$ cat config.mk
export PLATFORM = ihp-sg13g2
export DESIGN_NAME = pdm_ser_fifo
export DESIGN_NICKNAME = d
export VERILOG_FILES = /design/src/rtl/pdm_ser_fifo.sv
export SDC_FILE = /design/constraint.sdc
export NUM_CORES = 1
export LEC_CHECK = 0
export BUFFER_PORTS_ARGS = -buffer_cell sg13g2_buf_2
export CAP_MARGIN = 20
export CORE_AREA = 18 18 191 194
export CTS_BUF_LIST = sg13g2_buf_4 sg13g2_buf_8
export DETAILED_ROUTE_END_ITERATION = 7
export DIE_AREA = 0 0 209 212
export GPL_ROUTABILITY_DRIVEN = 0
export PLACE_DENSITY = 0.82
export SLEW_MARGIN = 40
export SYNTH_ARGS = -nofsm -noshare
export SYNTH_HDL_FRONTEND = slang
export SYNTH_SLANG_ARGS = --single-unit
$ cat constraint.sdc
create_clock -name clk_i -period 1.2 [get_ports clk_i]
set_input_delay 0.24 -clock clk_i [delete_from_list [all_inputs] [get_ports clk_i]]
set_output_delay 0.24 -clock clk_i [all_outputs]
set_load 0.02 [all_outputs]
$ cat src/rtl/pdm_ser_fifo.sv
// pdm_ser_fifo: FIFO-buffered MSB-first PDM serializer on an open-drain pin.
// Optional macro PDM_SER_IDLE_TOGGLE_EN: toggle pattern on the pin during underrun.
module pdm_ser_fifo #(
    parameter int C_NR_OF_BITS = 32,
    parameter int C_FIFO_DEPTH = 4,
    parameter int C_DIV_W      = 8
) (
    input  logic                            clk_i,
    input  logic                            rst_ni,
    input  logic                            en_i,
    input  logic                            flush_i,
    input  logic [C_DIV_W-1:0]              div_i,
    input  logic [C_NR_OF_BITS-1:0]         data_i,
    input  logic                            valid_i,
    output logic                            ready_o,
    output logic [$clog2(C_FIFO_DEPTH):0]   level_o,
    output logic                            done_o,
    output logic                            underrun_o,
    output logic                            pdm_clk_o,
    output logic                            pwm_audio_o,
    output logic                            pwm_audio_t,
    input  logic                            pwm_audio_i
);

    localparam int AW = $clog2(C_FIFO_DEPTH);
    localparam int CW = $clog2(C_NR_OF_BITS);

    localparam logic [1:0] S_IDLE  = 2'd0;
    localparam logic [1:0] S_RUN   = 2'd1;
    localparam logic [1:0] S_UNDER = 2'd2;

    logic [C_NR_OF_BITS-1:0] r_mem [C_FIFO_DEPTH];
    logic [AW-1:0]           r_wr_ptr;
    logic [AW-1:0]           r_rd_ptr;
    logic [AW:0]             r_count;

    logic [1:0]              r_state;
    logic [C_NR_OF_BITS-1:0] r_shift;
    logic [CW-1:0]           r_bit_cnt;
    logic [C_DIV_W-1:0]      r_div_q;
    logic [C_DIV_W-1:0]      r_div_cnt;
    logic                    r_clk_int;
    logic                    r_done;
    logic                    r_under;

    logic w_full;
    logic w_empty;
    logic w_push;
    logic w_pop;
    logic w_div_wrap;
    logic w_bit_tick;
    logic w_last;
    logic w_start;
    logic w_reload;
    logic w_idle_level;
    logic w_unused;

    assign w_unused = pwm_audio_i;

    assign w_full  = (r_count == (AW+1)'(C_FIFO_DEPTH));
    assign w_empty = (r_count == '0);
    assign w_push  = valid_i && !w_full && !flush_i;

    // The shift happens on the edge where clk_int rises, so every
    // bit, including the first after a load, lasts 2*(div_q+1) cycles.
    assign w_div_wrap = (r_div_cnt == r_div_q);
    assign w_bit_tick = (r_state != S_IDLE) && w_div_wrap && !r_clk_int;
    assign w_last     = (r_bit_cnt == CW'(C_NR_OF_BITS - 1));

    assign w_start  = en_i && (r_state == S_IDLE) && !w_empty;
    assign w_reload = en_i && w_bit_tick && !w_empty &&
                      (((r_state == S_RUN) && w_last) || (r_state == S_UNDER));
    assign w_pop    = w_start || w_reload;

    // FIFO storage; entries need no reset since r_count gates reads
    always_ff @(posedge clk_i) begin
        if (w_push) begin
            r_mem[r_wr_ptr] <= data_i;
        end
    end

    // FIFO pointers and occupancy; flush wins over a same-cycle push
    always_ff @(posedge clk_i or negedge rst_ni) begin
        if (!rst_ni) begin
            r_wr_ptr <= '0;
            r_rd_ptr <= '0;
            r_count  <= '0;
        end else if (flush_i) begin
            r_wr_ptr <= '0;
            r_rd_ptr <= '0;
            r_count  <= '0;
        end else begin
            if (w_push) begin
                r_wr_ptr <= r_wr_ptr + AW'(1);
            end
            if (w_pop) begin
                r_rd_ptr <= r_rd_ptr + AW'(1);
            end
            if (w_push && !w_pop) begin
                r_count <= r_count + (AW+1)'(1);
            end else if (!w_push && w_pop) begin
                r_count <= r_count - (AW+1)'(1);
            end
        end
    end

    // Bit divider, shift register and IDLE/RUN/UNDER sequencing
    always_ff @(posedge clk_i or negedge rst_ni) begin
        if (!rst_ni) begin
            r_state   <= S_IDLE;
            r_shift   <= '0;
            r_bit_cnt <= '0;
            r_div_q   <= '0;
            r_div_cnt <= '0;
            r_clk_int <= 1'b1;
            r_done    <= 1'b0;
            r_under   <= 1'b0;
        end else begin
            r_done  <= 1'b0;
            r_under <= 1'b0;
            if (!en_i) begin
                r_state   <= S_IDLE;
                r_shift   <= '0;
                r_bit_cnt <= '0;
                r_div_cnt <= '0;
                r_clk_int <= 1'b1;
            end else begin
                if (r_state != S_IDLE) begin
                    if (w_div_wrap) begin
                        r_div_cnt <= '0;
                        r_clk_int <= !r_clk_int;
                    end else begin
                        r_div_cnt <= r_div_cnt + C_DIV_W'(1);
                    end
                end
                case (r_state)
                    S_IDLE: begin
                        if (!w_empty) begin
                            r_shift   <= r_mem[r_rd_ptr];
                            r_div_q   <= div_i;
                            r_bit_cnt <= '0;
                            r_div_cnt <= '0;
                            r_clk_int <= 1'b1;
                            r_state   <= S_RUN;
                        end
                    end
                    S_RUN: begin
                        if (w_bit_tick) begin
                            if (w_last) begin
                                r_done    <= 1'b1;
                                r_bit_cnt <= '0;
                                if (!w_empty) begin
                                    r_shift <= r_mem[r_rd_ptr];
                                end else begin
                                    r_shift <= '0;
                                    r_under <= 1'b1;
                                    r_state <= S_UNDER;
                                end
                            end else begin
                                r_shift   <= {r_shift[C_NR_OF_BITS-2:0], 1'b0};
                                r_bit_cnt <= r_bit_cnt + CW'(1);
                            end
                        end
                    end
                    S_UNDER: begin
                        if (w_bit_tick && !w_empty) begin
                            r_shift   <= r_mem[r_rd_ptr];
                            r_bit_cnt <= '0;
                            r_state   <= S_RUN;
                        end
                    end
                    default: begin
                        r_state <= S_IDLE;
                    end
                endcase
            end
        end
    end

`ifdef PDM_SER_IDLE_TOGGLE_EN
    logic r_idle_bit;

    // Zero-amplitude 1,0,1,0 pattern while starved, one value per bit period
    always_ff @(posedge clk_i or negedge rst_ni) begin
        if (!rst_ni) begin
            r_idle_bit <= 1'b0;
        end else if (!en_i) begin
            r_idle_bit <= 1'b0;
        end else if ((r_state == S_RUN) && w_bit_tick && w_last && w_empty) begin
            r_idle_bit <= 1'b1;
        end else if ((r_state == S_UNDER) && w_bit_tick) begin
            r_idle_bit <= !r_idle_bit;
        end
    end

    assign w_idle_level = r_idle_bit;
`else
    assign w_idle_level = 1'b0;
`endif

    assign ready_o    = !w_full;
    assign level_o    = r_count;
    assign done_o     = r_done;
    assign underrun_o = r_under;
    assign pdm_clk_o  = r_clk_int;
    assign pwm_audio_o = 1'b0;

    // Pin release level: data MSB in RUN, idle pattern in UNDER, low in IDLE
    always_comb begin
        pwm_audio_t = 1'b0;
        case (r_state)
            S_RUN:   pwm_audio_t = r_shift[C_NR_OF_BITS-1];
            S_UNDER: pwm_audio_t = w_idle_level;
            default: pwm_audio_t = 1'b0;
        endcase
    end

endmodule
==> out/metrics.yaml, run 1 <==
status: "complete, but fails checks"
violations: "fanout limit, setup timing"
slew_headroom_pct: 88.2
die_x_um: 209
cellLeakagePower_nw: 765
maxSlewViolCount: 0
layout_commonest_cell: "dfrbpq_1"
slowest_stage: "dfrbpq_2"
ctsRootBufferMaster: "buf_8"
design_area_um2: 21000
drt.antenna.violating_nets: 0
clk_latency_ns: 0.31
drt_pass1_iterations: 4
setup.worst_path.class: "register to register"
layout_common_cells: "dfrbpq_1, mux2_1, tiehi"
die_y_um: 212
drv_fanout: 1
routed-wl-metal3_um: 11800
synth_area_um2: 16300
numPortBuffers: 52
num_vias: 6246
clock-sinks: 193
die-area_um2: 44300
htreeDepth: 5
cp_data_arrival_time_ns: 1.54
worst_pin_slew_ns: 0.295
tns_ns: -6.05
viasPerCell: 6.20
min_path_type: "input port to register"
grt_pass1_wl_um: 42000
worst-path-buf-inv: 3
grt_use_total_pct: 8.04
synth_seq_area_share_pct: 58.1
maxCapViolations: 0
critPathMostFrequentCell: "buf_16"
dpl_cell_area_um2: 18400
antenna_cells: 0
fin_nets: 1053
antenna_found_initial: 0
num_io_pins: 55
drt_iter0_drc: 376
rsz0062_at_grt: "yes"
drive_gt1_share_pct: 22.5
setup_viol: 100
coreArea_um2: 30000
row_count: 46
metal4_length_um: 1260
crit_fanout: 8
hold_viol_final: 0
place_ws_ns: -0.107
worstPathCellList: "xor2_1, nor4_2, buf_2, nand4_1, and3_2, buf_16, buf_16, o21ai_1"
ys_warn_count: 1
hpwlAfterDp_um: 19300
drcViolationCount: 0
area_growth_pct: 28.9
setup_ws_ns: -0.178
ctsLongestPathBuffers: 3
initial_core_util_pct: 54.3
cp-end-kind: "register"
grt_max_degree: 17
nWellTaps: 0
grt_pass1_vias: 6336
maxClockFrequency_mhz: 725
synth_area_per_cell_um2: 24.2
crit_required_ns: 1.36
post-route-period-util_pct: 115
synth-seq-cells: 193
hold_slack_ns: 0.125
cp-start-kind: "register"
slowest_delay_ns: 0.19
wl_per_cell_um: 29.7
finalCriticalPeriod_ns: 1.38
path_clk_slew_ns: 0.03
cts_tree: "done"
numCtsBuffers: 49
metal2_length_um: 16800
grt.overflow.total: 0
syn_inst: 671
final.setup_skew_ns: 0.00962
p_per_area_nw_per_um2: 1070
ir_drop_v: 0.00805
path_delay_family: "simple AND/OR/NAND/NOR gates"
postRouteWirelength_um: 29900
synth.distinct_cells: 37
## per-layer routing
layer	vias to the layer above	part of all wire, %	GRT usage, %
Metal3	165	40	12.2
Metal1	3173	-	-
Metal5	-	0	0
Metal4	0	4.2	0.0302
Metal2	2908	56	21.0
## layout make-up
cell class	count	area, µm²
clock buffers	49	1160
fillers	1170	8990
flip-flops and latches	193	9480
repair buffers	212	3130
multi-input cells	415	6220
tie cells	129	936
inverters	7	38.1
clock inverters	2	10.9
## Yosys cell counts, drive strengths merged
library cell	n	area, µm²
o21ai	48	435
xnor2	6	87.1
nand2	49	367
mux2	140	2540
nor4	6	131
a22oi	35	380
nor3	8	79.8
xor2	8	116
nand3b	2	25.4
a21o	2	25.4
inv	7	38.1
nor2b	8	72.6
tielo	1	7.26
tiehi	1	7.26
nand3	4	36.3
a221oi	2	29.0
or2	2	18.1
and3	2	25.4
nand2b	4	36.3
nand4	6	65.3
buf	54	621
or4	1	14.5
nor2	28	207
a21oi	11	105
and4	3	43.5
or3	1	12.7
and2	7	63.5
mux4	32	1220
dfrbpq	193	9450
## per-stage QoR
step                      total power, mW  utilization, %  cells
final                                22.4            70.0   1007
after global routing                 23.2            70.0   1007
after CTS                            21.5            66.3    982
after detailed placement             16.6            61.5    924
after global placement               16.5            61.5    924
after floorplan                      15.5               -    798
## kinds of logic (layout without fill, tap and decap cells)
logic type / count (synthesis) / after routing / synth area share, %
multiplexers: 172 / 172 / 23.1
AND/OR/NAND/NOR: 131 / 131 / 7.36
other: 2 / 129 / 0.0893
XOR/XNOR: 14 / 14 / 1.25
buffers and inverters: 61 / 270 / 4.05
flip-flops: 193 / 193 / 58.1
AO/OA/AOI/OAI: 98 / 98 / 5.99
## final timing paths
check | startpoint | endpoint | slack, ns | depth (start not counted)
worst min-delay path | div_i[1] | r_div_q[1]$_DFFE_PN0P_ | 0.12 | 2
worst max-delay path | r_div_cnt[6]$_DFF_PN0_ | r_shift[13]$_DFFE_PN0P_ | -0.18 | 8
worst max register to register | r_div_cnt[6]$_DFF_PN0_ | r_shift[13]$_DFFE_PN0P_ | -0.18 | 8
max in group asynchronous | rst_ni | r_shift[19]$_DFFE_PN0P_ | 0.69 | 3
worst min register to register | r_shift[27]$_DFFE_PN0P_ | r_shift[27]$_DFFE_PN0P_ | 0.29 | 2
min in group asynchronous | rst_ni | r_wr_ptr[0]$_DFFE_PN0P_ | 0.29 | 2
## report_power, final
group	total [mW]	switching (mW)	internal [mW]
Sequential	12.4	0.806	11.6
Combinational	5.18	2.07	3.11
Clock	4.78	1.79	2.99
Total	22.4	4.66	17.7
## state kept, by name, indices dropped and copies added, names as in the netlist
name,flops
r_wr_ptr,2
r_bit_cnt,5
underrun_o,1
r_shift,32
r_mem,128
pdm_clk_o,1
done_o,1
r_state,2
level_o,3
r_div_q,8
r_rd_ptr,2
r_div_cnt,8
## timing repair
| action | CTS | global route |
|---|---|---|
| resized for setup | 29 | 91 |
| pin swaps | 10 | 38 |
| hold buffers | 0 | 0 |
| setup endpoints to repair | 91 | 150 |
| hold endpoints to repair | 0 | 0 |
| setup buffers | 8 | 26 |
No activity file was read; power rests on OpenSTA's default activity.
==> inputs of run 2 (changes only) <==
--- a/config.mk
+++ b/config.mk
@@ -13,6 +13,7 @@
 export DIE_AREA = 0 0 209 212
 export GPL_ROUTABILITY_DRIVEN = 0
 export PLACE_DENSITY = 0.82
+export SKIP_LAST_GASP = 1
 export SLEW_MARGIN = 40
 export SYNTH_ARGS = -nofsm -noshare
 export SYNTH_HDL_FRONTEND = slang
==> run 2 against run 1 <==
The flow still finishes with violations (fanout limit, setup timing). Flip-flop and latch count unchanged. Worst setup slack better by 0.017 ns. Clock-buffer cell count stayed put. Largest power group unchanged.
==> out/metrics.yaml, run 2 (synthesized netlist as in run 1, its figures left out) <==
hold_path_depth: 2  # unchanged
regMostFlops: "r_mem"  # unchanged
clock-sinks: 193  # unchanged
swShare_pct: 20.5  # was 20.8%
p_comb_share_pct: 23.0  # was 23.1%
drt.antenna.violating_nets: 0  # unchanged
ctsHoldBuffers: 0  # unchanged
clk_latency_ns: 0.31  # about the same
drv_fanout: 1  # unchanged
numCtsBuffers: 49  # unchanged
crit_fanout: 5  # was 8
hold_viol_final: 0  # unchanged
ctsLongestPathBuffers: 3  # unchanged
routed-wl-metal3_um: 11600  # was 11800 µm
r2r-end: "r_shift[30]$_DFFE_PN0P_"  # was r_shift[13]$_DFFE_PN0P_
die_y_um: 212  # unchanged
coreArea_um2: 30000  # unchanged
rsz0062_at_grt: "yes"  # unchanged
drcViolationCount: 0  # unchanged
ir_drop_v: 0.00898  # was 0.00805 V
crit_required_ns: 1.37  # was 1.36 ns
maxClockFrequency_mhz: 734  # was 725 MHz
r2r-start: "r_bit_cnt[2]$_DFFE_PN0P_"  # was r_div_cnt[6]$_DFF_PN0_
final.setup_skew_ns: 0.00927  # was 0.00962 ns
metal4_length_um: 973  # was 1260 µm
slew_headroom_pct: 87.8  # was 88.2%
postRouteWirelength_um: 28900  # was 29900 µm
p_per_area_nw_per_um2: 1060  # was 1070 nW/µm²
grt_max_degree: 17  # unchanged
antenna_cells: 0  # unchanged
cts_tree: "done"  # unchanged
layout_commonest_cell: "dfrbpq_1"  # unchanged
grt.overflow.total: 0  # unchanged
setup_ws_ns: -0.162  # was -0.178 ns
min_to: "r_div_q[1]$_DFFE_PN0P_"  # unchanged
grt_use_total_pct: 8.03  # was 8.04%
cellLeakagePower_nw: 767  # was 765 nW
num_vias: 6210  # was 6246
finalCriticalPeriod_ns: 1.36  # was 1.38 ns
maxSlewViolCount: 0  # unchanged
numPortBuffers: 52  # unchanged
min_from: "div_i[1]"  # unchanged
num-fill-cells: 1159  # was 1170
power.share.clock_pct: 21.4  # about the same
final-instance-count-excl-fill: 1012  # was 1007
fin_nets: 1058  # was 1053
status: "complete, but fails checks"  # unchanged
largest_register_ffs: 128  # unchanged
dpl_cell_area_um2: 18400  # unchanged
cp_data_arrival_time_ns: 1.53  # was 1.54 ns
reg2reg_setup_slack_ns: -0.16  # was -0.18 ns
hpwlAfterDp_um: 19300  # unchanged
nWellTaps: 0  # unchanged
maxCapViolations: 0  # unchanged
die_x_um: 209  # unchanged
ff2ff_path_depth: 7  # was 8
ctsRootBufferMaster: "buf_8"  # unchanged
row_count: 46  # unchanged
pwr-share-seq_pct: 55.6  # was 55.5%
grt_pass1_vias: 6328  # was 6336
design_area_um2: 21000  # about the same
post-route-period-util_pct: 113  # was 115%
reg.largest.list: "r_mem (128), r_shift (32)"  # unchanged
drt_iter0_drc: 388  # was 376
grt_pass1_wl_um: 41900  # was 42000 µm
internal_power_mw: 17.7  # about the same
dpl.cell_count: 924  # unchanged
layout_common_cells: "dfrbpq_1, mux2_1, tiehi"  # unchanged
wl_per_cell_um: 28.6  # was 29.7 µm
area_growth_pct: 29.0  # was 28.9%
worst_pin_slew_ns: 0.305  # was 0.295 ns
violations: "fanout limit, setup timing"  # unchanged
die-area_um2: 44300  # unchanged
path_clk_slew_ns: 0.03  # about the same
drive_gt1_share_pct: 22.4  # was 22.5%
drt_pass1_iterations: 5  # was 4
num_io_pins: 55  # unchanged
p_sw_mw: 4.58  # was 4.66 mW
initial_core_util_pct: 54.3  # unchanged
setup.worst_path.class: "register to register"  # unchanged
viasPerCell: 6.14  # was 6.20
min_path_type: "input port to register"  # unchanged
setup_viol: 116  # was 100
htreeDepth: 5  # unchanged
metal2_length_um: 16300  # was 16800 µm
cp-start-kind: "register"  # unchanged
cp-end-kind: "register"  # unchanged
antenna_found_initial: 0  # unchanged
[run 2: cell types whose count changed in the layout (fill, tap and decap cells not counted)]
cell | before | now
a21oi_1 | 9 | 8
a21oi_2 | 2 | 3
buf_1 | 83 | 89
buf_16 | 26 | 25
buf_2 | 70 | 69
buf_8 | 75 | 76
[run 2: worst max-delay path by stage]
stage          depth (start not counted)                      from                 endpoint  slack, ns
3_3_place_gp                           6  r_bit_cnt[3]$_DFFE_PN0P_   level_o[1]$_DFFE_PN0P_      -0.06
3_5_place_dp                           7  r_bit_cnt[3]$_DFFE_PN0P_  r_shift[10]$_DFFE_PN0P_      -0.11
5_1_grt                                7  r_bit_cnt[0]$_DFFE_PN0P_  r_shift[30]$_DFFE_PN0P_      -0.27
4_1_cts                                7    r_div_cnt[5]$_DFF_PN0_   level_o[1]$_DFFE_PN0P_      -0.11
6_report                               7  r_bit_cnt[2]$_DFFE_PN0P_  r_shift[30]$_DFFE_PN0P_      -0.16
2_1_floorplan                          8    r_div_cnt[0]$_DFF_PN0_   level_o[1]$_DFFE_PN0P_      -0.11
[run 2: final cells by class]
| type | instances | area (µm²) | area share, % |
|---|---|---|---|
| Clock buffer | 49 | 1160 | 5.51 |
| Timing Repair Buffer | 217 | 3140 | 15.0 |
| Inverter | 7 | 38.1 | 0.182 |
| Clock inverter | 2 | 10.9 | 0.0519 |
| Tie cell | 129 | 936 | 4.46 |
| Multi-Input combinational cell | 415 | 6220 | 29.7 |
| Sequential cell | 193 | 9480 | 45.2 |
[run 2: critical path, cell delays in order, from the launching register on]
cell,delay [ns]
dfrbpq_1,0.18
and4_2,0.22
nand2_2,0.08
o21ai_1,0.16
and2_2,0.20
buf_1,0.15
a22oi_1,0.13
o21ai_1,0.11
[run 2: through the flow]
stage                     utilization, %  worst slack (ns)  TNS (ns)  total power, mW  hold slack (ns)
after global routing                70.0            -0.266    -15.84             23.1           0.0993
after detailed placement            61.5            -0.107     -2.89             16.6            0.279
after global placement              61.5           -0.0568     -1.52             16.5            0.273
after CTS                           66.1            -0.106     -2.56             21.5            0.108
final                               70.0            -0.162     -6.40             22.3            0.123
after floorplan                        -            -0.110     -4.46             15.5            0.261
[run 2: power groups by stage]
stage / Clock, mW / Combinational [mW] / Sequential (mW)
finish: 4.78 / 5.13 / 12.4
global route: 5.10 / 5.48 / 12.6
CTS: 4.81 / 4.35 / 12.4
detailed placement: 0 / 4.22 / 12.4
global placement: 0 / 4.10 / 12.4
floorplan: 0 / 3.32 / 12.1
[run 2: metal layers]
layer / share of wire (%) / track usage [%] / vias to the layer above
Metal1: - / - / 3185
Metal2: 56 / 21.0 / 2881
Metal3: 40 / 12.2 / 144
Metal4: 3.4 / 0 / 0
Metal5: 0 / 0 / -
[run 2: timing repair]
item | 4_1_cts | 5_1_grt
gates resized for setup | 25 | 95
setup buffers | 8 | 31
pin swaps | 10 | 37
endpoints found under the setup margin | 91 | 149
